[src/rtl/path_sequencer.sv]
// Walks the solved node list and issues one hop at a time to the motion unit.
// Build option: define PATH_REVERSE_EN when the buffer holds the path destination-first.
//
// state      | meaning
// IDLE       | waiting for start, buffer writable
// SCAN       | measuring path length, one entry per cycle
// ISSUE      | cmd_valid high, waiting for cmd_ready
// WAIT_ARR   | command accepted, waiting for arrival or timeout
// DONE       | path completed, done held until next start
// ERR        | timeout or malformed path, error held until next start
module path_sequencer #(
    parameter int NODE_W  = 14,
    parameter int DEPTH   = 37,
    parameter int TERM    = 37,
    parameter int TIMEOUT = 50000000
) (
    input  logic              clk,
    input  logic              rst,
    input  logic              wr_en,
    input  logic [5:0]        wr_idx,
    input  logic [NODE_W-1:0] wr_node,
    input  logic              start,
    output logic              cmd_valid,
    input  logic              cmd_ready,
    output logic [NODE_W-1:0] cmd_node,
    output logic [5:0]        cmd_hop,
    input  logic              arrived,
    output logic              busy,
    output logic              done,
    output logic              error,
    output logic [5:0]        hops_done
);

    typedef enum logic [2:0] {
        S_IDLE, S_SCAN, S_ISSUE, S_WAIT_ARR, S_DONE, S_ERR
    } state_t;

    localparam logic [NODE_W-1:0] TERM_V    = NODE_W'(TERM);
    localparam logic [5:0]        DEPTH_V   = 6'(DEPTH);
    localparam logic [31:0]       TIMEOUT_V = 32'(TIMEOUT);

    state_t            state;
    logic [5:0]        idx;
    logic [5:0]        ptr;
    logic [5:0]        len;
    logic [31:0]       timer;
    logic [NODE_W-1:0] path_buf [DEPTH];

    logic [NODE_W-1:0] scan_word;
    logic              writable;
    logic [5:0]        first_slot;
    logic [5:0]        next_slot;

    always_comb begin
        scan_word = TERM_V;
        if (idx < DEPTH_V)
            scan_word = path_buf[idx];
        writable = (state == S_IDLE) || (state == S_DONE) || (state == S_ERR);
`ifdef PATH_REVERSE_EN
        // Hop n lives at slot L-1-n; in SCAN the length is still in idx.
        first_slot = idx - 6'd2;
        next_slot  = len - ptr - 6'd2;
`else
        first_slot = 6'd1;
        next_slot  = ptr + 6'd1;
`endif
    end

    always_ff @(posedge clk) begin
        if (rst) begin
            state     <= S_IDLE;
            idx       <= '0;
            ptr       <= '0;
            len       <= '0;
            timer     <= '0;
            cmd_valid <= 1'b0;
            cmd_node  <= '0;
            cmd_hop   <= '0;
            busy      <= 1'b0;
            done      <= 1'b0;
            error     <= 1'b0;
            hops_done <= '0;
            for (int i = 0; i < DEPTH; i++)
                path_buf[i] <= TERM_V;
        end else begin
            if (wr_en && writable && (wr_idx < DEPTH_V))
                path_buf[wr_idx] <= wr_node;

            case (state)
                S_IDLE, S_DONE, S_ERR: begin
                    if (start) begin
                        state     <= S_SCAN;
                        idx       <= '0;
                        hops_done <= '0;
                        done      <= 1'b0;
                        error     <= 1'b0;
                        busy      <= 1'b1;
                    end
                end
                S_SCAN: begin
                    if ((idx == DEPTH_V) || (scan_word == TERM_V)) begin
                        len <= idx;
                        if (idx < 6'd2) begin
                            state <= S_DONE;
                            done  <= 1'b1;
                            busy  <= 1'b0;
                        end else begin
                            state     <= S_ISSUE;
                            ptr       <= 6'd1;
                            cmd_valid <= 1'b1;
                            cmd_node  <= path_buf[first_slot];
                            cmd_hop   <= 6'd1;
                        end
                    end else if (scan_word > TERM_V) begin
                        state <= S_ERR;
                        error <= 1'b1;
                        busy  <= 1'b0;
                    end else begin
                        idx <= idx + 6'd1;
                    end
                end
                S_ISSUE: begin
                    if (cmd_ready) begin
                        state     <= S_WAIT_ARR;
                        cmd_valid <= 1'b0;
                        timer     <= '0;
                    end
                end
                S_WAIT_ARR: begin
                    // Arrival is checked first so it wins over a same-cycle timeout.
                    if (arrived) begin
                        hops_done <= hops_done + 6'd1;
                        ptr       <= ptr + 6'd1;
                        if (ptr == len - 6'd1) begin
                            state <= S_DONE;
                            done  <= 1'b1;
                            busy  <= 1'b0;
                        end else begin
                            state     <= S_ISSUE;
                            cmd_valid <= 1'b1;
                            cmd_node  <= path_buf[next_slot];
                            cmd_hop   <= ptr + 6'd1;
                        end
                    end else if (timer == TIMEOUT_V - 32'd1) begin
                        state <= S_ERR;
                        error <= 1'b1;
                        busy  <= 1'b0;
                    end else if (timer < TIMEOUT_V) begin
                        timer <= timer + 32'd1;
                    end
                end
                default: state <= S_IDLE;
            endcase
        end
    end

endmodule

[config.mk]
export PLATFORM = ihp-sg13g2
export DESIGN_NAME = path_sequencer
export DESIGN_NICKNAME = d
export VERILOG_FILES = /design/src/rtl/path_sequencer.sv
export SDC_FILE = /design/constraint.sdc
export NUM_CORES = 2
export LEC_CHECK = 0
export BUFFER_PORTS_ARGS = -buffer_cell sg13g2_buf_4
export CORE_ASPECT_RATIO = 2
export CORE_MARGIN = 20
export CORE_UTILIZATION = 55
export DETAILED_ROUTE_END_ITERATION = 6
export GPL_TIMING_DRIVEN = 0
export PLACE_DENSITY = 0.76
export RECOVER_POWER = 50
export SETUP_SLACK_MARGIN = 0.2
export SYNTH_ARGS = -nofsm -noshare
export SYNTH_HDL_FRONTEND = slang
export SYNTH_SLANG_ARGS = --single-unit
[constraint.sdc]
create_clock -name clk -period 4.3 [get_ports clk]
set_input_delay 0.215 -clock clk [delete_from_list [all_inputs] [get_ports clk]]
set_output_delay 0.215 -clock clk [all_outputs]
set_load 0.02 [all_outputs]
==> run metrics <==
outcome=finished, violations left; failing checks=max-fanout violations; Metal2 usage=0.466; most frequent cells in the layout=dfrbpq_1, tiehi, buf_1; Final Hold Vio Count=0; YS warnings=3; Metal4 Resource Use GR=0.119; Final nets=4,291; worst hold margin=0.0924 ns; CTS Sinks=607; Hold Path Class=in2reg; max incr delay on CP=0.46 ns; Startpoint Class=register; PortBufs=39; share of the clock period used by the worst path=0.918; CP Data Arrival Time=4.14 ns; worst slew pin tran=1.13 ns; clk root buf=buf_16; RSZ-0062 raised after global routing=false; GP Congestion=0.651; number of global-route vias before repair=28,900; Peak VDD IR=4.27 mV; post-synth top area share=0.477; min Tclk post-route=3.95 ns; setup ws final=0.352 ns; area of the multi-input gates=28,800 sq um; Worst Path Required=4.49 ns; Main synth FF type=dfrbpq_1; sequential area share after synthesis=0.477; mean post-synth cell area=19.1 sq um; DIE WIDTH=278 microns; GRT Util Overall=0.188; skew final=0.0127 ns; fillers=5,409; register area=29,700 sq um; Yosys top cell by area=dfrbpq_1; DRC=0; Crit-path slowest cell=buf_1; Critical Path Most Common Cell=buf_1; via count=32,300; Clock transition at path regs=0.02 ns; cell area after synthesis=62,300 sq um; Final Setup Violations=0; Initial Util=0.555; WHS Path Cells=3; antenna viol nets, final=0; worst skew pair latency=0.34 ns; CTS tree=done; synth top area cells=dfrbpq_1, mux2_1, mux4_1; initial DRC count=4,581; grt total ovfl=0; Num CTS Buffers=93; die area=143,000 sq um; endpoint type of the worst setup path=register; n_taps=0; H-tree levels=4; Worst Path Max Fanout=8; clock buffer depth=3; Layout Cells excl Fill=4,269; Leak=2870 nW; Core Footprint=112,000 sq um; FF+latch count, synth=607; dpl cells=4,169; router iterations before antenna repair=5; Max Slew Vio Count=0; routed vias/inst=7.57; first-pass GRT wire length=282,000 microns; WL/cell=49.4 microns; I/O pin count=56; antenna violations before repair=1; fmax=0.253 GHz; WS Path Type=reg2reg; Netlist cell types=41; max-cap violations=0; share of cells above drive strength 1=0.0558; HP Start=start; Routed WL=211,000 microns; setup TNS=0 ns; area delta synth->final=17.6%; hold-fix buffer count after cts=0; row count=125; pre-CTS WS=-0.196 ns; crit path cell chain=buf_8 -> buf_16 -> buf_1 -> inv_2 -> buf_2 -> buf_1 -> nand3_1 -> a21oi_1 -> nor3_1 -> a221oi_1 -> o21ai_1 -> buf_4 -> nor4_2 -> nor2_2 -> buf_8 -> buf_1 -> buf_8 -> buf_1 -> a221oi_1; die height=516 microns; max_slew headroom=0.549; cell depth of the worst flop-to-flop path=19; Synth Instances=3,262; GR peak layer=Metal2; detailed placement HPWL=172,000 microns; routing usage on Metal3=0.208; largest net degree at the start of global routing=17; PwrDens=178 nW/um^2; pins over their fanout limit=1
## critical path: cells and delay by family (launching register included)
family / cells / cell delay, ns
AO/OA/AOI/OAI: 4 / 0.96
buffers and inverters: 11 / 1.82
flip-flops: 1 / 0.18
AND/OR/NAND/NOR: 4 / 0.84
## area by class of cell
| class | instances | share of cell area |
|---|---|---|
| tie cells | 607 | 0.0601 |
| repair buffers | 302 | 0.0311 |
| clock inverters | 1 | 0.0000743 |
| inverters | 60 | 0.00460 |
| clock buffers | 97 | 0.0600 |
| plain buffers | 360 | 0.0452 |
| multi-input cells | 2234 | 0.393 |
| diodes | 1 | 0.0000743 |
| flip-flops and latches | 607 | 0.406 |
## through the flow
stage | power, mW | instance area [sq um] | utilization
floorplan | 7.84 | 66700 | -
global placement | 7.98 | 67300 | 0.599
detailed placement | 8.03 | 69200 | 0.616
CTS | 13.0 | 73600 | 0.656
global route | 13.2 | 73300 | 0.653
finish | 13.0 | 73300 | 0.653
## synthesized netlist by cell type (all sizes together) (27+ instances only)
cell type	instances
nand4	42
nand3	56
a21oi	113
a221oi	41
mux2	392
mux4	159
nor2	138
xnor2	27
nand2b	29
nor3	74
nor2b	349
and2	33
dfrbpq	607
inv	60
nor4	86
nand2	258
o21ai	327
buf	360
## logic make-up (layout without fill, tap and decap cells)
logic type / after synthesis / after routing / share of synthesized area
mux: 551 / 551 / 0.211
other cells: 1 / 608 / 0.000116
xor+xnor: 38 / 38 / 0.00885
simple gates: 1126 / 1126 / 0.162
compound gates: 519 / 519 / 0.0807
buf+inv: 420 / 820 / 0.0601
flops: 607 / 607 / 0.477
## what timing repair did
item,CTS,global route
cloned,0,0
endpoints found under the setup margin,18,17
setup buffers,0,0
resized for setup,6,8
pin swaps,0,0
## worst paths after layout
kind / to / slack (ns)
hold / removal: busy$_SDFFE_PP0P_ / 0.09
setup / recovery: state[1]$_SDFFE_PP0P_ / 0.35
setup reg to reg: state[1]$_SDFFE_PP0P_ / 0.35
hold reg to reg: timer[31]$_SDFFE_PP0P_ / 0.27
## metal layers
| layer | share of wire | vias to the layer above | wire length [microns] |
|---|---|---|---|
| Metal3 | 0.32 | 3219 | 66800 |
| Metal5 | 0.0058 | - | 1220 |
| Metal2 | 0.43 | 15200 | 90400 |
| Metal1 | - | 13600 | - |
| Metal4 | 0.25 | 216 | 52600 |
## state kept, by name (all words and copies together), names as in the netlist, named ones only
| register | count |
|---|---|
| cmd_hop | 6 |
| timer | 32 |
| len | 6 |
| idx | 6 |
| cmd_node | 14 |
| ptr | 6 |
| done | 1 |
| cmd_valid | 1 |
| hops_done | 6 |
| busy | 1 |
| state | 3 |
| path_buf | 518 |
| error | 1 |
## power by group
part           switching [mW]  internal, mW
registers              0.0179          7.54
logic                   0.334        0.0984
clock network            1.77          3.28
No activity file was read; power rests on OpenSTA's default activity.
